The PDK used here is IHP SG13G2 with a modified .lib file: the timing, capacitance and power values were changed, while the .lef, .gds and wire RC files are unchanged. All results below are for the modified .lib, and differ from what the original PDK gives.

<file path="config.mk">
export PLATFORM = ihp-sg13g2
export DESIGN_NAME = fir_stream_ctrl
export DESIGN_NICKNAME = d
export VERILOG_FILES = /design/src/rtl/fir_stream_ctrl.sv
export SDC_FILE = /design/constraint.sdc
export NUM_CORES = 1
export LEC_CHECK = 0
export BUFFER_PORTS_ARGS = -buffer_cell sg13g2_buf_2
export CORE_MARGIN = 35
export CORE_UTILIZATION = 40
export DETAILED_ROUTE_END_ITERATION = 10
export GPL_TIMING_DRIVEN = 0
export LIB_FILES = /design/modified/sg13g2_stdcell_typ_1p20V_25C.lib
export PLACE_DENSITY = 0.6
export SLEW_MARGIN = 20
export SYNTH_ARGS = -nofsm -noshare
export SYNTH_HDL_FRONTEND = slang
export SYNTH_SLANG_ARGS = --single-unit
</file>
<file path="constraint.sdc">
create_clock -name clk -period 1.72 [get_ports clk]
set_input_delay 0.086 -clock clk [delete_from_list [all_inputs] [get_ports clk]]
set_output_delay 0.086 -clock clk [all_outputs]
set_load 0.005 [all_outputs]
</file>
<file path="src/rtl/fir_stream_ctrl.sv">
// fir_stream_ctrl
// Sequencer for the UART loopback path: receiver -> FIR -> transmitter.
// Each received byte goes to the FIR with a one-cycle strobe. After a fixed
// pipeline latency the FIR result is captured into a small circular FIFO.
// The FIFO is then drained into the transmitter one byte per tx_done.
// In bypass mode the raw byte is queued and the FIR is skipped.
// Lost bytes are counted in a saturating 8-bit counter.
//
// Ports:
//   clk, rst      : clock and synchronous active-high reset
//   rx_dv/rx_byte : received byte, rx_dv is a one-cycle pulse
//   bypass        : queue the raw byte instead of the FIR result (sampled in IN_IDLE)
//   fir_data_in   : byte presented to the FIR
//   fir_strobe    : one-cycle FIR input valid
//   fir_data_out  : FIR result, valid FIR_LATENCY cycles after fir_strobe
//   tx_dv/tx_byte : one-cycle transmit request; tx_byte is held until the next request
//   tx_done       : one-cycle pulse when the transmitter has finished
//   fifo_count    : FIFO occupancy, 0..FIFO_DEPTH
//   drop_cnt      : saturating count of discarded bytes
//   busy          : any FSM is active or the FIFO holds data
//
// Handshake: a byte is accepted only when rx_dv=1 in IN_IDLE. rx_dv in any
// other state is a drop. Each tx_dv pulse is one transmit request.
// No further request is issued until tx_done has been seen in TX_WAIT.
module fir_stream_ctrl #(
  parameter int FIR_LATENCY = 4,
  parameter int FIFO_DEPTH  = 4,
  parameter int ADDR_W      = 2
) (
  input  logic              clk,
  input  logic              rst,
  input  logic              rx_dv,
  input  logic [7:0]        rx_byte,
  input  logic              bypass,
  output logic [7:0]        fir_data_in,
  output logic              fir_strobe,
  input  logic [7:0]        fir_data_out,
  output logic              tx_dv,
  output logic [7:0]        tx_byte,
  input  logic              tx_done,
  output logic [ADDR_W:0]   fifo_count,
  output logic [7:0]        drop_cnt,
  output logic              busy
);

  typedef enum logic [1:0] {IN_IDLE, FEED, WAIT, CAPTURE} in_state_e;
  typedef enum logic [1:0] {TX_IDLE, TX_REQ, TX_WAIT} out_state_e;

  localparam logic [ADDR_W:0]   FULL_CNT = (ADDR_W+1)'(FIFO_DEPTH);
  localparam logic [ADDR_W-1:0] PTR_ONE  = ADDR_W'(1);
  localparam logic [ADDR_W:0]   CNT_ONE  = (ADDR_W+1)'(1);
  localparam logic [3:0]        LAT      = 4'(FIR_LATENCY);

  in_state_e         in_state_q, in_state_d;
  out_state_e        out_state_q, out_state_d;
  logic [7:0]        fir_data_in_q, fir_data_in_d;
  logic [7:0]        raw_q, raw_d;          // latched raw byte for bypass captures
  logic              raw_sel_q, raw_sel_d;  // current capture comes from raw_q
  logic [3:0]        wait_cnt_q, wait_cnt_d;
  logic [ADDR_W-1:0] wr_ptr_q, wr_ptr_d;
  logic [ADDR_W-1:0] rd_ptr_q, rd_ptr_d;
  logic [ADDR_W:0]   count_q, count_d;
  logic [7:0]        drop_cnt_q, drop_cnt_d;
  logic [7:0]        tx_byte_q, tx_byte_d;
  logic [7:0]        mem_q [FIFO_DEPTH];

  logic       push_req, full, push, pop;
  logic [7:0] capture_val;
  logic [1:0] drop_inc;
  logic [8:0] drop_sum;

  always_comb begin
    push_req    = (in_state_q == CAPTURE);
    full        = (count_q == FULL_CNT);
    // A full FIFO refuses the push even when a pop happens in the same cycle.
    push        = push_req && !full;
    pop         = (out_state_q == TX_REQ);
    capture_val = raw_sel_q ? raw_q : fir_data_out;
    drop_inc    = {1'b0, (rx_dv && (in_state_q != IN_IDLE))} + {1'b0, (push_req && full)};
    drop_sum    = {1'b0, drop_cnt_q} + {7'b0, drop_inc};
  end

  // Input FSM
  always_comb begin
    in_state_d    = in_state_q;
    fir_data_in_d = fir_data_in_q;
    raw_d         = raw_q;
    raw_sel_d     = raw_sel_q;
    wait_cnt_d    = wait_cnt_q;
    case (in_state_q)
      IN_IDLE: begin
        if (rx_dv) begin
          if (bypass) begin
            raw_d      = rx_byte;
            raw_sel_d  = 1'b1;
            in_state_d = CAPTURE;
          end else begin
            fir_data_in_d = rx_byte;
            raw_sel_d     = 1'b0;
            in_state_d    = FEED;
          end
        end
      end
      FEED: begin
        wait_cnt_d = LAT;
        in_state_d = WAIT;
      end
      WAIT: begin
        // Leaving at a count of 1 makes WAIT last exactly FIR_LATENCY cycles.
        if (wait_cnt_q <= 4'd1) in_state_d = CAPTURE;
        else                    wait_cnt_d = wait_cnt_q - 4'd1;
      end
      CAPTURE: in_state_d = IN_IDLE;
      default: in_state_d = IN_IDLE;
    endcase
  end

  // Output FSM
  always_comb begin
    out_state_d = out_state_q;
    tx_byte_d   = tx_byte_q;
    case (out_state_q)
      TX_IDLE: begin
        if (count_q != '0) begin
          // Load the head now so that tx_byte is already valid when tx_dv rises.
          tx_byte_d   = mem_q[rd_ptr_q];
          out_state_d = TX_REQ;
        end
      end
      TX_REQ:  out_state_d = TX_WAIT;
      TX_WAIT: if (tx_done) out_state_d = TX_IDLE;
      default: out_state_d = TX_IDLE;
    endcase
  end

  // FIFO pointers, occupancy and drop counter
  always_comb begin
    wr_ptr_d = push ? (wr_ptr_q + PTR_ONE) : wr_ptr_q;
    rd_ptr_d = pop  ? (rd_ptr_q + PTR_ONE) : rd_ptr_q;
    count_d  = count_q;
    if (push && !pop)      count_d = count_q + CNT_ONE;
    else if (pop && !push) count_d = count_q - CNT_ONE;
    drop_cnt_d = drop_sum[8] ? 8'hFF : drop_sum[7:0];
  end

  always_ff @(posedge clk) begin
    if (rst) begin
      in_state_q    <= IN_IDLE;
      out_state_q   <= TX_IDLE;
      fir_data_in_q <= '0;
      raw_q         <= '0;
      raw_sel_q     <= 1'b0;
      wait_cnt_q    <= '0;
      wr_ptr_q      <= '0;
      rd_ptr_q      <= '0;
      count_q       <= '0;
      drop_cnt_q    <= '0;
      tx_byte_q     <= '0;
    end else begin
      in_state_q    <= in_state_d;
      out_state_q   <= out_state_d;
      fir_data_in_q <= fir_data_in_d;
      raw_q         <= raw_d;
      raw_sel_q     <= raw_sel_d;
      wait_cnt_q    <= wait_cnt_d;
      wr_ptr_q      <= wr_ptr_d;
      rd_ptr_q      <= rd_ptr_d;
      count_q       <= count_d;
      drop_cnt_q    <= drop_cnt_d;
      tx_byte_q     <= tx_byte_d;
    end
  end

  // Storage needs no reset; the pointers define which entries are live.
  always_ff @(posedge clk) begin
    if (!rst && push) mem_q[wr_ptr_q] <= capture_val;
  end

  assign fir_data_in = fir_data_in_q;
  assign fir_strobe  = (in_state_q == FEED);
  assign tx_dv       = (out_state_q == TX_REQ);
  assign tx_byte     = tx_byte_q;
  assign fifo_count  = count_q;
  assign drop_cnt    = drop_cnt_q;
  assign busy        = (in_state_q != IN_IDLE) || (out_state_q != TX_IDLE) || (count_q != '0);

endmodule

</file>
<file path="ihp-sg13g2_excerpts/config.mk">
# From ihp-sg13g2/config.mk (excerpt)
# The design's config.mk overrides what is set with ?=.
export DONT_USE_CELLS += \
sg13g2_lgcp_1 \
sg13g2_sighold \
sg13g2_slgcp_1 \
sg13g2_dfrbp_2
export MIN_ROUTING_LAYER    ?= Metal2
export MAX_ROUTING_LAYER    ?= Metal5
</file>
<file path="ihp-sg13g2_excerpts/tech.lef">
# From ihp-sg13g2/lef/sg13g2_tech.lef (excerpt)
LAYER Metal1
  TYPE ROUTING ;
  DIRECTION HORIZONTAL ;
  PITCH 0.42 ;
  WIDTH 0.16 ;
END Metal1
LAYER Metal2
  TYPE ROUTING ;
  DIRECTION VERTICAL ;
  PITCH 0.48 ;
  WIDTH 0.20 ;
END Metal2
LAYER Metal3
  TYPE ROUTING ;
  DIRECTION HORIZONTAL ;
  PITCH 0.42 ;
  WIDTH 0.20 ;
END Metal3
LAYER Metal4
  TYPE ROUTING ;
  DIRECTION VERTICAL ;
  PITCH 0.48 ;
  WIDTH 0.20 ;
END Metal4
LAYER Metal5
  TYPE ROUTING ;
  DIRECTION HORIZONTAL ;
  PITCH 0.42 ;
  WIDTH 0.20 ;
END Metal5
# From ihp-sg13g2/lef/sg13g2_stdcell.lef (excerpt)
SITE CoreSite
  CLASS CORE ;
  SIZE 0.48 BY 3.78 ;
END CoreSite
</file>
<file path="ihp-sg13g2_excerpts/setRC.tcl">
# From ihp-sg13g2/setRC.tcl (excerpt)
# Resistance in kohm and capacitance in pF, per um of wire. Final timing uses extracted values instead.
set_layer_rc -layer Metal2 -resistance 2.53519E-03 -capacitance 1.69121E-04
set_layer_rc -layer Metal3 -resistance 1.54329E-03 -capacitance 1.82832E-04
set_layer_rc -layer Metal4 -resistance 6.31424E-04 -capacitance 1.66454E-04
set_layer_rc -layer Metal5 -resistance 6.84051E-04 -capacitance 8.57431E-05
set_wire_rc -signal -resistance 2.07259E-03 -capacitance 1.73072E-04
set_wire_rc -clock -resistance 2.48603E-03 -capacitance 1.44812E-04
</file>
<file path="ihp-sg13g2_excerpts/modified/cells.lib">
/* Modified .lib (not the original IHP SG13G2 values) */
/* An excerpt, not the whole library; the values are the modified ones that the flow read. Cells:
   for some kinds of gate, the type with the most instances after synthesis of run 1. Some cells of
   the worst setup path after synthesis of run 1 are included. Some of that path's arcs have their
   delay table, with only the index points near the path's slews and loads. Where several tables fit
   an arc's edges, the slowest sets its delay; tables that set no delay on this path are left out.
   The other tables are samples, cut to their first index points. Other cells, attributes and tables
   are omitted. */
/* /design/modified/sg13g2_stdcell_typ_1p20V_25C.lib (modified) */
library (sg13g2_stdcell_typ_1p20V_25C) {
  delay_model : table_lookup;
  capacitive_load_unit (1,pf);
  leakage_power_unit : "1pW";
  time_unit : "1ns";
  voltage_unit : "1V";
  input_threshold_pct_fall : 50;
  input_threshold_pct_rise : 50;
  nom_voltage : 1.2;
  output_threshold_pct_fall : 50;
  output_threshold_pct_rise : 50;
  slew_lower_threshold_pct_fall : 20;
  slew_lower_threshold_pct_rise : 20;
  slew_upper_threshold_pct_fall : 80;
  slew_upper_threshold_pct_rise : 80;
  power_lut_template (POWER_7x7ds1) {
    variable_1 : input_transition_time;
    variable_2 : total_output_net_capacitance;
  }
  lu_table_template (TIMING_DELAY_7x7ds1) {
    variable_1 : input_net_transition;
    variable_2 : total_output_net_capacitance;
  }
  power_lut_template (passive_POWER_7x1ds1) {
    variable_1 : input_transition_time;
  }
  cell (sg13g2_a21o_2) {
    area : 14.5152;
    pin (X) {
      direction : "output";
      function : "((A1*A2)+B1)";
      timing () {
        related_pin : "A2";
        timing_sense : positive_unate;
        timing_type : combinational;
        when : "!B1";
        cell_fall (TIMING_DELAY_7x7ds1) {
          index_1 ("0.0186, 0.0966");
          index_2 ("0.001, 0.0468, 0.078");
          values ( \
            "0.133227, 0.215275, 0.2549", \
            "0.16721, 0.24932, 0.289214" \
          );
        }
      }
    }
    pin (A1) {
      direction : "input";
      capacitance : 0.00307265;
    }
    pin (A2) {
      direction : "input";
      capacitance : 0.00306592;
    }
    pin (B1) {
      direction : "input";
      capacitance : 0.00291344;
    }
  }
  cell (sg13g2_a21oi_1) {
    area : 9.072;
    cell_leakage_power : 233.533;
    pin (Y) {
      direction : "output";
      function : "!((A1*A2)+B1)";
    }
    pin (A1) {
      direction : "input";
      capacitance : 0.00319476;
    }
    pin (A2) {
      direction : "input";
      capacitance : 0.00323246;
    }
    pin (B1) {
      direction : "input";
      capacitance : 0.00305099;
    }
  }
  cell (sg13g2_and4_1) {
    area : 14.5152;
    cell_leakage_power : 332.681;
    pin (X) {
      direction : "output";
      function : "(A*B*C*D)";
      timing () {
        related_pin : "A";
        timing_sense : positive_unate;
        timing_type : combinational;
        cell_rise (TIMING_DELAY_7x7ds1) {
          index_1 ("0.0186, 0.0966, 0.174");
          index_2 ("0.001, 0.0234");
          values ( \
            "0.126299, 0.218282", \
            "0.159685, 0.252428", \
            "0.186952, 0.280713" \
          );
        }
      }
    }
    pin (A) {
      direction : "input";
      capacitance : 0.00253565;
    }
    pin (B) {
      direction : "input";
      capacitance : 0.0026705;
    }
    pin (C) {
      direction : "input";
      capacitance : 0.00266557;
    }
    pin (D) {
      direction : "input";
      capacitance : 0.00267409;
    }
  }
  cell (sg13g2_buf_1) {
    area : 7.2576;
    cell_leakage_power : 170.991;
    pin (X) {
      direction : "output";
      function : "A";
      timing () {
        related_pin : "A";
        timing_sense : positive_unate;
        timing_type : combinational;
        cell_rise (TIMING_DELAY_7x7ds1) {
          index_1 ("0.0186, 0.0966, 0.174");
          index_2 ("0.001, 0.0234, 0.039");
          values ( \
            "0.0710723, 0.1649, 0.227214", \
            "0.118653, 0.213396, 0.275811", \
            "0.148417, 0.244214, 0.30651" \
          );
        }
      }
    }
    pin (A) {
      direction : "input";
      capacitance : 0.00174281;
    }
  }
  cell (sg13g2_dfrbpq_1) {
    area : 48.9888;
    cell_leakage_power : 964.875;
    pin (Q) {
      direction : "output";
      function : "IQ";
      timing () {
        related_pin : "CLK";
        timing_sense : non_unate;
        timing_type : rising_edge;
        cell_rise (TIMING_DELAY_7x7ds1) {
          index_1 ("0.0186, 0.0966, 0.174");
          index_2 ("0.001, 0.0234, 0.039");
          values ( \
            "0.190701, 0.270298, 0.323144", \
            "0.236537, 0.316836, 0.369823", \
            "0.267853, 0.348005, 0.400979" \
          );
        }
      }
    }
    pin (CLK) {
      direction : "input";
      capacitance : 0.0026312;
      internal_power () {
        rise_power (passive_POWER_7x1ds1) {
          index_1 ("0.0186, 0.0966, 0.174");
          values ( \
            "0.00961072, 0.00927463, 0.0092976" \
          );
        }
      }
    }
    pin (D) {
      direction : "input";
      capacitance : 0.00134864;
    }
    pin (RESET_B) {
      direction : "input";
      capacitance : 0.00483233;
    }
    ff (IQ,IQN) {
      clear : "RESET_B'";
      clocked_on : "CLK";
      next_state : "D";
    }
  }
  cell (sg13g2_inv_1) {
    area : 5.4432;
    cell_leakage_power : 130.417;
    pin (Y) {
      direction : "output";
      function : "!(A)";
      timing () {
        related_pin : "A";
        timing_sense : negative_unate;
        timing_type : combinational;
        cell_rise (TIMING_DELAY_7x7ds1) {
          index_1 ("0.0186, 0.0966, 0.174");
          index_2 ("0.001, 0.0234");
          values ( \
            "0.0189195, 0.0781051", \
            "0.0366467, 0.117189", \
            "0.0455026, 0.148148" \
          );
        }
      }
    }
    pin (A) {
      direction : "input";
      capacitance : 0.00321154;
    }
  }
  cell (sg13g2_mux2_1) {
    area : 18.144;
    cell_leakage_power : 379.362;
    pin (X) {
      direction : "output";
      function : "(!S*A0)+(S*A1)";
      timing () {
        related_pin : "S";
        timing_sense : negative_unate;
        timing_type : combinational;
        when : "(A0 * !A1)";
        cell_fall (TIMING_DELAY_7x7ds1) {
          index_1 ("0.3294, 0.6408, 1.263");
          index_2 ("0.001, 0.0234, 0.039");
          values ( \
            "0.223782, 0.289763, 0.326061", \
            "0.268417, 0.334422, 0.370815", \
            "0.330238, 0.396961, 0.433315" \
          );
        }
      }
      internal_power () {
        related_pin : "S";
        rise_power (POWER_7x7ds1) {
          index_1 ("0.0186, 0.0966, 0.174");
          index_2 ("0.001, 0.0234, 0.039");
          values ( \
            "0.00635374, 0.00662016, 0.00663941", \
            "0.0062898, 0.00654271, 0.00658359", \
            "0.00626796, 0.00647131, 0.00651443" \
          );
        }
      }
    }
    pin (A0) {
      direction : "input";
      capacitance : 0.00244688;
    }
    pin (A1) {
      direction : "input";
      capacitance : 0.00253846;
    }
    pin (S) {
      direction : "input";
      capacitance : 0.00444427;
    }
  }
  cell (sg13g2_nand2_1) {
    area : 7.2576;
    cell_leakage_power : 119.431;
    pin (Y) {
      direction : "output";
      function : "!(A*B)";
      timing () {
        related_pin : "A";
        timing_sense : negative_unate;
        timing_type : combinational;
        cell_rise (TIMING_DELAY_7x7ds1) {
          index_1 ("0.0186, 0.0966");
          index_2 ("0.001, 0.0234");
          values ( \
            "0.0218093, 0.0833859", \
            "0.0419574, 0.124332" \
          );
        }
      }
      internal_power () {
        related_pin : "B";
        rise_power (POWER_7x7ds1) {
          index_1 ("0.0186, 0.0966");
          index_2 ("0.001, 0.0234, 0.039");
          values ( \
            "0.00141943, 0.00152679, 0.00150883", \
            "0.00130842, 0.00142773, 0.00143152" \
          );
        }
      }
    }
    pin (A) {
      direction : "input";
      capacitance : 0.00219331;
    }
    pin (B) {
      direction : "input";
      capacitance : 0.00226337;
    }
  }
  cell (sg13g2_nor2_1) {
    area : 7.2576;
    cell_leakage_power : 207.309;
    pin (Y) {
      direction : "output";
      function : "!(A+B)";
    }
    pin (A) {
      direction : "input";
      capacitance : 0.00334475;
    }
    pin (B) {
      direction : "input";
      capacitance : 0.00321097;
    }
  }
  cell (sg13g2_nor2_2) {
    area : 10.8864;
    pin (Y) {
      direction : "output";
      function : "!(A+B)";
      timing () {
        related_pin : "A";
        timing_sense : negative_unate;
        timing_type : combinational;
        cell_fall (TIMING_DELAY_7x7ds1) {
          index_1 ("0.0186, 0.0966, 0.174");
          index_2 ("0.001, 0.0234");
          values ( \
            "0.029556, 0.0635211", \
            "0.0611124, 0.114958", \
            "0.0788611, 0.149735" \
          );
        }
      }
    }
    pin (A) {
      direction : "input";
      capacitance : 0.00638365;
    }
    pin (B) {
      direction : "input";
      capacitance : 0.00616475;
    }
  }
  cell (sg13g2_nor4_2) {
    area : 21.7728;
    pin (Y) {
      direction : "output";
      function : "!(A+B+C+D)";
      timing () {
        related_pin : "D";
        timing_sense : negative_unate;
        timing_type : combinational;
        cell_rise (TIMING_DELAY_7x7ds1) {
          index_1 ("0.0186, 0.0966");
          index_2 ("0.001, 0.0468");
          values ( \
            "0.0778324, 0.424893", \
            "0.108171, 0.456914" \
          );
        }
      }
    }
    pin (A) {
      direction : "input";
      capacitance : 0.00633477;
    }
    pin (B) {
      direction : "input";
      capacitance : 0.00628888;
    }
    pin (C) {
      direction : "input";
      capacitance : 0.00623927;
    }
    pin (D) {
      direction : "input";
      capacitance : 0.00608737;
    }
  }
  cell (sg13g2_o21ai_1) {
    area : 9.072;
    cell_leakage_power : 178.562;
    pin (Y) {
      direction : "output";
      function : "!((A1+A2)*B1)";
      timing () {
        related_pin : "A1";
        timing_sense : negative_unate;
        timing_type : combinational;
        cell_rise (TIMING_DELAY_7x7ds1) {
          index_1 ("0.0186, 0.0966");
          index_2 ("0.001, 0.0234");
          values ( \
            "0.0728572, 0.243753", \
            "0.10393, 0.279075" \
          );
        }
      }
    }
    pin (A1) {
      direction : "input";
      capacitance : 0.00289953;
    }
    pin (A2) {
      direction : "input";
      capacitance : 0.00287292;
    }
    pin (B1) {
      direction : "input";
      capacitance : 0.00276028;
    }
  }
  cell (sg13g2_or2_1) {
    area : 9.072;
    cell_leakage_power : 203.364;
    pin (X) {
      direction : "output";
      function : "(A+B)";
      timing () {
        related_pin : "A";
        timing_sense : positive_unate;
        timing_type : combinational;
        cell_rise (TIMING_DELAY_7x7ds1) {
          index_1 ("0.0186, 0.0966, 0.174");
          index_2 ("0.001, 0.0234");
          values ( \
            "0.0687674, 0.149256", \
            "0.114107, 0.195234", \
            "0.143346, 0.225534" \
          );
        }
      }
    }
    pin (A) {
      direction : "input";
      capacitance : 0.00274031;
    }
    pin (B) {
      direction : "input";
      capacitance : 0.0025498;
    }
  }
  cell (sg13g2_tiehi) {
    area : 7.2576;
    cell_leakage_power : 90.5831;
    pin (L_HI) {
      direction : "output";
      function : "1";
    }
  }
  cell (sg13g2_xnor2_1) {
    area : 14.5152;
    cell_leakage_power : 481.074;
    pin (Y) {
      direction : "output";
      function : "!(A^B)";
      timing () {
        related_pin : "A";
        timing_sense : non_unate;
        timing_type : combinational;
        cell_rise (TIMING_DELAY_7x7ds1) {
          index_1 ("0.0186, 0.0966, 0.174");
          index_2 ("0.001, 0.0234");
          values ( \
            "0.0783304, 0.268438", \
            "0.11799, 0.31476", \
            "0.142628, 0.354768" \
          );
        }
      }
    }
    pin (A) {
      direction : "input";
      capacitance : 0.00427256;
    }
    pin (B) {
      direction : "input";
      capacitance : 0.00386712;
    }
  }
}
</file>
Results with the modified .lib:
# After elaboration in Yosys (flattened, before gate mapping)
# Memories as Yosys holds them, arrays and structs flattened. A register that Yosys moved wholly into a read port is not among the register bits.
# Index checks and enable logic that the tools add are counted.
[word_totals]
register_bits = 40
latchBits = 0
ram_bits = 32
rom_bits = 0
output_inout_bits = 30
mem_count = 1
[op_classes]
addsub = 7
mul = 0
div_mod_pow = 0
magnitude_cmp = 1
eq_ne = 11
shifts = 0
n_mux = 16
n_bitwise = 1
reduce_logical = 26
[memory_table]
columns = ["name", "depth", "word_bits", "rd", "rd_ports_with_merged_regs", "wr", "line_no", "text"]
rows = [
  ["mem_q", 4, 8, 1, 1, 1, "65", "logic [7:0] mem_q [FIFO_DEPTH];"],
]
[op_table]
columns = ["op", "n"]
rows = [
  ["8-bit 2-to-1 mux", 2],
  ["2-bit 2-to-1 mux", 5],
  ["2-bit inequality test, second input constant", 5],
  ["2-bit AND reduction", 5],
  ["8-bit by 2-bit adder with 9-bit output", 1],
  ["2-bit one-hot mux with 4 select lines", 1],
  ["4-bit one-hot mux with 2 select lines", 1],
  ["2-bit nonzero test", 4],
  ["2-bit equality test, second input constant", 3],
  ["1-bit logical AND", 6],
  ["3-bit 2-to-1 mux", 2],
  ["2-bit one-hot mux with 3 select lines", 1],
  ["3-bit AND reduction", 2],
  ["2-bit by 1-bit adder with 2-bit output, second input constant", 2],
  ["2-bit by 1-bit equality test with 1-bit output, second input constant", 2],
  ["4-bit by 1-bit <= comparator with 1-bit output, second input constant", 1],
  ["1-bit zero test", 4],
  ["2-bit zero test", 2],
  ["4-bit 2-to-1 mux", 1],
  ["4-bit by 1-bit subtractor with 4-bit output, second input constant", 1],
  ["3-bit by 1-bit adder with 3-bit output, second input constant", 1],
  ["3-bit equality test, second input constant", 1],
  ["1-bit 2-to-1 mux", 3],
  ["3-bit nonzero test", 1],
  ["4 further kinds", 5],
]

# Logic depth before layout (Yosys ltp)
# Gate-level depths: netlist of run 1.
[depth]
depth_word = 7
mapped_depth = 7
depth_no_buf = 5

# Worst setup path before layout of run 1
# Ideal clock, no wire load.
[synth_path]
kind = "register to register"
from = "register count_q[0], in the netlist fifo_count[0]"
to = "memory mem_q[2][0]"
t_arrival_ps = 1166
required_ps = 1571
slack_ps = 404
stages_incl_launch_ff = 5
path_buffers = 0
path_cell_list = "dfrbpq_1 nor2_2 a21o_2 nor4_2 mux2_1"
[synth_between]
elab_chain_len = 6
[synth_lines]
columns = ["item", "line_no", "text"]
rows = [
  ["from (decl)", "62", "logic [ADDR_W:0] count_q, count_d;"],
  ["from (signal assigned)", "168", "count_q <= count_d;"],
  ["3-bit equality test", "74", "full = (count_q == FULL_CNT);"],
  ["1-bit zero test", "76", "push = push_req && !full;"],
  ["1-bit logical AND", "76", ""],
  ["1-bit logical AND", "176", "if (!rst && push) mem_q[wr_ptr_q] <= capture_val;"],
  ["1-bit 2-to-1 mux", "176", ""],
  ["1-bit 2-to-1 mux (implied by the code)", "176", ""],
  ["to (decl)", "65", ""],
]
# No other way between the ends.

# Worst setup path in the final report of run 1
[layout_path]
from = "input rx_dv"
to = "register drop_cnt_q[6], in the netlist drop_cnt[6]"
[layout_between]
elab_chain_len = 4
[layout_lines]
columns = ["item", "line_no", "text"]
rows = [
  ["from (decl)", "32", "input logic rx_dv,"],
  ["1-bit logical AND", "79", "drop_inc = {1'b0, (rx_dv && (in_state_q != IN_IDLE))} + {1'b0, (push_req && full)};"],
  ["1-bit by 1-bit adder with 2-bit output", "79", ""],
  ["8-bit by 2-bit adder with 9-bit output", "80", "drop_sum = {1'b0, drop_cnt_q} + {7'b0, drop_inc};"],
  ["8-bit 2-to-1 mux", "143", "drop_cnt_d = drop_sum[8] ? 8'hFF : drop_sum[7:0];"],
  ["to (signal assigned)", "169", "drop_cnt_q <= drop_cnt_d;"],
  ["to (decl)", "63", "logic [7:0] drop_cnt_q, drop_cnt_d;"],
]
# No other way between the ends.
# A chain may end at the register's enable or synchronous reset.

# Cells and area after synthesis of run 1, for the excerpt's cell types
[synth_cells_by_type]
columns = ["cell", "n", "total_area_um2"]
rows = [
  ["dfrbpq_1", 80, 3919.1],
  ["nand2_1", 56, 406.4],
  ["mux2_1", 40, 725.8],
  ["a21oi_1", 37, 335.7],
  ["nor2_1", 20, 145.2],
  ["buf_1", 13, 94.3],
  ["inv_1", 11, 59.9],
  ["xnor2_1", 6, 87.1],
  ["and4_1", 4, 58.1],
  ["o21ai_1", 3, 27.2],
  ["or2_1", 3, 27.2],
  ["nor4_2", 2, 43.5],
  ["a21o_2", 1, 14.5],
  ["nor2_2", 1, 10.9],
  ["tiehi", 1, 7.3],
  ["other types (20)", 63, 909.0],
  ["total", 341, 6871.1],
]

# Cell delays on the worst setup path before layout of run 1
# Ideal clock, no wire load.
[synth_launch]
kind = "register to register"
launch_clock_arrival_ns = 0.0000
[synth_arcs]
columns = ["cell", "pins", "edge_in_out", "in_slew_ns", "fanout", "output_load_pF", "arc_delay_ns", "out_arrival_ns"]
rows = [
  ["dfrbpq_1", "CLK->Q", "rise->rise", 0.0000, 7, 0.0250, 0.2647, 0.2647],
  ["nor2_2", "A->Y", "rise->fall", 0.1338, 6, 0.0154, 0.1096, 0.3743],
  ["a21o_2", "A2->X", "fall->fall", 0.0721, 5, 0.0204, 0.1912, 0.5656],
  ["nor4_2", "D->Y", "fall->rise", 0.0599, 8, 0.0359, 0.3589, 0.9245],
  ["mux2_1", "S->X", "rise->fall", 0.4486, 1, 0.0014, 0.2419, 1.1664],
]
[synth_path_end]
t_arrival_ns = 1.1664
required_ns = 1.5706
slack_ns = 0.4042

Results with the modified .lib:
==> run_results.csv, run 1 <==
group,metric,value,unit
status,status,"finished, violations left",
status,violations,"fanout limit",
floorplanning,tapCellCount,0,
critical_path,worst_setup_path_end_kind,"register",
sta,drv_fanout,1,
yosys,ys_ff_latch,80,
drt,antenna_left,0,
sta,setup_violations,0,
global_routing,grt_pass1_vias,2904,
flow_run,drv_cap,0,
yosys,synth_cell_types,35,
placement,dpl.hpwl,10200,µm
placement,placed_cells,480,
critical_path,reg2reg_slack,250,ps
drt,first_iter_violations,117,
min_path,hp-class,"in2reg",
yosys,synth.yosys.warnings,1,
drt,highest_layer,"Metal4",
drt,drt-metal2-wl,7490,µm
placement,io_buffers,49,
global_routing,grt_pass1_wl,20100,µm
layout,syn_to_final_growth,25.9,%
clock_network,cts_tree,"done",
sta,max_freq,626,MHz
drt,metal3_length,5690,µm
drt,routed-wl-metal4,109,µm
yosys,syn_inst,341,
critical_path,worstSetupPathType,"in2reg",
floorplanning,die_w,201,µm
global_routing,grt_max_degree,17,
critical_path,path_cells,"dlygate4sd3_1 > buf_4 > buf_1 > or2_1 > nand4_1 > a21o_1 > or2_1 > a221oi_1",
power,p_sw_frac,0.214,
critical_path,crit_top_cell,"or2_1",
sta,clock_skew,5.33,ps
critical_path,worst_path_dominant_cell_family,"buffers and inverters",
critical_path,cpMaxStageDelayCell,"dlygate4sd3_1",
floorplanning,core_area,16300,µm²
power,p_int,3.33,mW
clock_network,cts_made_buffers,17,
critical_path,critPathBufInv,3,
global_routing,grt_use_total,0.0454,
sta,worst_slew_pin_slew,512,ps
floorplanning,initial_core_util,0.422,
clock_network,h-tree-depth,4,
layout,fin_area,8650,µm²
sta,finalHoldViolations,0,
drt,routed_wl,13300,µm
sta,relSlewSlack,0.796,
drt,firstDrtPassIters,4,
layout,multi_input_area,2700,µm²
power,p_per_area,490,nW/µm²
sta,period_minus_slack,1600,ps
drt,vias_per_cell,5.36,
power,leakage,831,nW
power,clock_power_share,0.222,
sta,slew_violations,0,
power,ir_worst_vdd,0.00559,V
power,combPwrFrac,0.167,
critical_path,start_kind,"primary input",
drt,via_count,2764,
clock_network,numClockSinks,80,
clock_network,ctsResizeCount,0,
floorplanning,die-area,40400,µm²
layout,ff_latch_area,3920,µm²
layout,diodes,0,
critical_path,arrival,1880,ps
clock_network,clk_pin_slew_worst_paths,50,ps
layout,nFillCells,922,
clock_network,root_buffer,"buf_4",
power,power.switching,906,µW
critical_path,crit_required,2000,ps
placement,place.gp.congestion,0.506,
yosys,syn-cell-area,6870,µm²
placement,placed_cell_area,7970,µm²
layout,drive_gt1_frac,0.157,
critical_path,cp_max_fo,8,
yosys,syn_area_per_cell,20.1,µm²
yosys,ys_seq_area_frac,0.570,
sta,finalCritPeriodShare,0.929,
layout,fin_nets,539,
clock_network,insertion_delay,450,ps
drt,drc_errors,0,
floorplanning,die_h,201,µm
sta,setup-tns-final,0,ps
sta,rsz0062_at_grt,"no",
layout,final_cell_count_no_fill,516,
critical_path,max_stage_delay,500,ps
drt,wl_per_cell,25.8,µm
clock_network,clockBufferDepth,2,
global_routing,antenna_found_initial,0,
floorplanning,io_pins,51,
power,p_seq_frac,0.611,
floorplanning,rows,33,
global_routing,grt_overflow,0,
sequential cells by signal, summed over array words and instances (netlist names), 3 cells and up:
signal,count
mem_q,32
drop_cnt,8
fir_data_in,8
raw_q,8
tx_byte,8
wait_cnt_q,4
fifo_count,3
synthesized netlist by cell type:
| library cell | count | area, µm² |
|---|---|---|
| xor2_1 | 2 | 29.0 |
| and4_1 | 4 | 58.1 |
| nand3b_1 | 2 | 25.4 |
| nor2_2 | 1 | 10.9 |
| nor4_2 | 2 | 43.5 |
| and2_1 | 4 | 36.3 |
| a22oi_1 | 1 | 10.8 |
| nor3_1 | 9 | 81.6 |
| or2_1 | 3 | 27.2 |
| a21oi_2 | 1 | 14.5 |
| nor2b_1 | 1 | 9.07 |
| o21ai_1 | 3 | 27.2 |
| and3_1 | 2 | 25.4 |
| nor4_1 | 3 | 32.7 |
| nand3_1 | 8 | 72.6 |
| and2_2 | 1 | 10.9 |
| a21o_1 | 3 | 38.1 |
| buf_8 | 2 | 47.2 |
| buf_1 | 13 | 94.3 |
| nand2b_1 | 5 | 45.4 |
| inv_1 | 11 | 59.9 |
| buf_4 | 1 | 14.5 |
| dfrbpq_1 | 80 | 3920 |
| mux2_1 | 40 | 726 |
| buf_2 | 3 | 27.2 |
| a21oi_1 | 37 | 336 |
| tiehi | 1 | 7.26 |
| nand4_1 | 4 | 43.5 |
| a221oi_1 | 2 | 29.0 |
| mux4_1 | 8 | 305 |
| nand2_1 | 56 | 406 |
| nor2_1 | 20 | 145 |
| nand2_2 | 1 | 10.9 |
| a21o_2 | 1 | 14.5 |
| xnor2_1 | 6 | 87.1 |
metrics by stage:
step | total power [mW] | hold WS [ps] | utilization | setup slack (ps)
global placement | 3.30 | 307 | 0.484 | -0.282
floorplan | 3.04 | 203 | - | 404
global route | 4.46 | 6.84 | 0.531 | 56.4
CTS | 4.29 | 14.3 | 0.529 | 45.5
finish | 4.23 | 29.1 | 0.531 | 122
detailed placement | 3.33 | 311 | 0.489 | -6.75
path summary, 6_finish.rpt:
path,from,depth (start not counted),endpoint
setup / recovery,rx_dv,8,drop_cnt[6]$_SDFF_PP0_
hold / removal,fir_data_out[4],3,mem_q[2][4]$_DFFE_PP_
hold reg to reg,tx_byte[5]$_SDFFE_PP0P_,2,tx_byte[5]$_SDFFE_PP0P_
setup reg to reg,fifo_count[2]$_SDFFE_PP0P_,7,tx_byte[1]$_SDFFE_PP0P_
cells in the final DEF, fill, tap and decap left out, types with 5 or more instances in the layout:
cell           Yosys  final
nor3_1             9      9
nor2_1            20     20
buf_8              2     18
buf_1             13     25
inv_1             11     11
mux2_1            40     40
nand2_1           56     56
nand2b_1           5      5
tiehi              1     80
a21oi_1           37     37
buf_2              3     54
dfrbpq_1          80     80
nand3_1            8      8
dlygate4sd3_1      0     16
mux4_1             8      8
xnor2_1            6      6
power by group through the flow:
| stage | logic, mW | registers (mW) | clock network, mW |
|---|---|---|---|
| 2_1_floorplan | 0.439 | 2.60 | 0 |
| 3_3_place_gp | 0.683 | 2.61 | 0 |
| 3_5_place_dp | 0.707 | 2.62 | 0 |
| 4_1_cts | 0.727 | 2.59 | 0.980 |
| 5_1_grt | 0.805 | 2.60 | 1.05 |
| 6_report | 0.707 | 2.58 | 0.941 |
tightest hold or removal path: cells and delay by family:
family   cells  cell delay [ps]
mux          2              250
buf+inv      1               70
per-layer routing:
metal / vias to the layer above / GRT usage
Metal5: - / 0
Metal4: 0 / 0
Metal3: 33 / 0.0708
Metal2: 1200 / 0.116
Metal1: 1531 / -
layout make-up:
class                           count  area share
Buffer                             19      0.0212
Clock buffer                       17      0.0453
Multi-Input combinational cell    230       0.312
Timing Repair Buffer               79      0.0938
Inverter                           11     0.00692
Tie cell                           80      0.0671
Sequential cell                    80       0.453
timing repair:
item	CTS	global route
hold endpoints to repair	30	1
setup buffers	2	1
hold buffers	15	1
pin swaps	1	1
endpoints found under the setup margin	8	8
kinds of logic after synthesis:
logic type                after synthesis  synth area share
AOI/OAI and AO/OA                      48            0.0684
xor gates and xnor gates                8            0.0169
buffers and inverters                  30            0.0354
DFF                                    80             0.570
muxes                                  48             0.150
other                                   1           0.00106
and+or+nand+nor                       126             0.158
Power figures use the tool's default switching activity.
==> run 2, diff against run 1 <==
--- a/config.mk
+++ b/config.mk
@@ -5,8 +5,7 @@
 export SDC_FILE = /design/constraint.sdc
 export NUM_CORES = 1
 export LEC_CHECK = 0
-export BUFFER_PORTS_ARGS = -buffer_cell sg13g2_buf_2
-export CORE_MARGIN = 35
+export BUFFER_PORTS_ARGS = -buffer_cell sg13g2_buf_4
 export CORE_UTILIZATION = 40
 export DETAILED_ROUTE_END_ITERATION = 10
 export GPL_TIMING_DRIVEN = 0
Results with the modified .lib:
==> run 2 against run 1 <==
  * The run still ends with fanout limit unresolved
  * Clock skew down 1.8 ps
  * Largest power group unchanged
  * Critical endpoint unchanged
  * Fmax down 2.5%
  * Power grew 0.41%
  * Sequential power about the same
  * Sequential cell count is the same
==> run_results.csv, run 2 (synthesis results as in run 1) <==
group,metric,value,unit
status,status,"finished, violations left",
status,violations,"fanout limit",
sta,setup_violations,0,
layout,fin_area,8920,µm²
critical_path,r2r-start,"in_state_q[0]$_SDFFE_PP0P_",
power,p_per_area,477,nW/µm²
drt,routed_wl,12200,µm
sta,clock_skew,3.54,ps
sta,max_freq,610,MHz
placement,place.gp.congestion,0.505,
global_routing,groute.layer.metal3.usage,0.104,
layout,diodes,0,
sta,rsz0062_at_grt,"no",
global_routing,grt_pass1_wl,19700,µm
global_routing,grt_use_metal2,0.156,
floorplanning,rows,34,
layout,nFillCells,922,
clock_network,numClockSinks,80,
clock_network,cts_tree,"done",
layout,multi_input_area,2710,µm²
drt,vias_per_cell,5.26,
floorplanning,tapCellCount,0,
floorplanning,initial_core_util,0.409,
power,leakage,869,nW
sta,drv_fanout,1,
placement,placed_cells,480,
critical_path,crit_top_cell,"or2_1",
clock_network,clk_pin_slew_worst_paths,50,ps
drt,drc_errors,0,
global_routing,busiest_layer,"Metal2",
sta,worst_slew_pin_slew,554,ps
layout,ff_latch_area,3920,µm²
clock_network,root_buffer,"buf_4",
critical_path,crit_required,1990,ps
critical_path,path_cells,"dlygate4sd3_1 > buf_4 > buf_1 > or2_1 > nand4_1 > a21o_1 > or2_1 > a221oi_1",
sta,setup-tns-final,0,ps
sta,finalCritPeriodShare,0.953,
placement,placed_cell_area,8240,µm²
floorplanning,core_area,16800,µm²
drt,first_iter_violations,128,
critical_path,crit_start,"rx_dv",
drt,antenna_left,0,
critical_path,reg2reg_slack,220,ps
floorplanning,die_h,166,µm
clock_network,cts_made_buffers,17,
clock_network,insertion_delay,450,ps
sta,relSlewSlack,0.779,
floorplanning,io_pins,51,
global_routing,grt_use_total,0.0635,
placement,dpl.hpwl,9260,µm
sta,holdWs,20.6,ps
layout,syn_to_final_growth,29.8,%
layout,final_cell_count_no_fill,516,
global_routing,grt_pass1_vias,2978,
critical_path,cp_max_fo,8,
global_routing,use_metal4,0,
global_routing,grt_max_degree,17,
critical_path,cpMaxStageDelayCell,"dlygate4sd3_1",
global_routing,antenna_found_initial,0,
drt,via_count,2716,
layout,largest_register_ffs,32,
floorplanning,die-area,27600,µm²
critical_path,worst_setup_path_end_kind,"register",
sta,period_minus_slack,1640,ps
critical_path,arrival,1910,ps
flow_run,drv_cap,0,
sta,finalHoldViolations,0,
clock_network,clockBufferDepth,2,
clock_network,h-tree-depth,4,
critical_path,worstSetupPathType,"in2reg",
layout,most-common-layout-cells,"dfrbpq_1, tiehi, nand2_1",
min_path,min-delay-start,"fir_data_out[0]",
power,ir_worst_vdd,0.00567,V
critical_path,start_kind,"primary input",
sta,fin_ws,80.6,ps
sta,slew_violations,0,
drt,wl_per_cell,23.7,µm
drt,firstDrtPassIters,4,
critical_path,max_stage_delay,500,ps
global_routing,grt_overflow,0,
floorplanning,die_w,166,µm
placement,io_buffers,49,
layout,top_register,"mem_q",
min_path,hp-class,"in2reg",
layout,drive_gt1_frac,0.169,
placement,dp_slack,54.5,ps
layout,fin_nets,539,
==> run 2: where the power goes <==
group          switching (mW)  total [mW]  internal (mW)
registers              0.0853        2.59           2.50
logic                   0.364       0.728          0.364
clock network           0.428       0.937          0.508
==> run 2: path summary, 6_finish.rpt <==
kind	to	cells past startpoint
setup / recovery	drop_cnt[6]$_SDFF_PP0_	8
hold / removal	mem_q[3][0]$_DFFE_PP_	3
setup reg to reg	drop_cnt[6]$_SDFF_PP0_	6
hold reg to reg	wait_cnt_q[3]$_SDFFE_PP0P_	2
==> run 2: metal layers <==
metal   vias to the layer above  wire [µm]
Metal4                        2         37
Metal1                     1524          -
Metal3                       13       5670
Metal2                     1177       6500
Metal5                        -          5
==> run 2: through the flow <==
stage	power [mW]	util
floorplan	3.04	-
global placement	3.31	0.486
detailed placement	3.35	0.491
CTS	4.31	0.526
global route	4.49	0.531
finish	4.25	0.531
==> run 2: cell type report <==
class / count / area share
flip-flops and latches: 80 / 0.439
repair buffers: 79 / 0.121
plain buffers: 19 / 0.0205
tie cells: 80 / 0.0651
multi-input cells: 230 / 0.303
clock buffers: 17 / 0.0439
inverters: 11 / 0.00671
==> run 2: critical path: cells and delay by family <==
family / cells / cell delay [ps]
AOI/OAI and AO/OA: 2 / 400
and+or+nand+nor: 3 / 550
buffers and inverters: 3 / 880
==> run 2: timing repair <==
action                                  in CTS  in global routing
resized for setup                            0                  4
hold endpoints to repair                    22                  6
hold buffers                                12                  3
endpoints found under the setup margin       0                 30
setup buffers                                0                  4
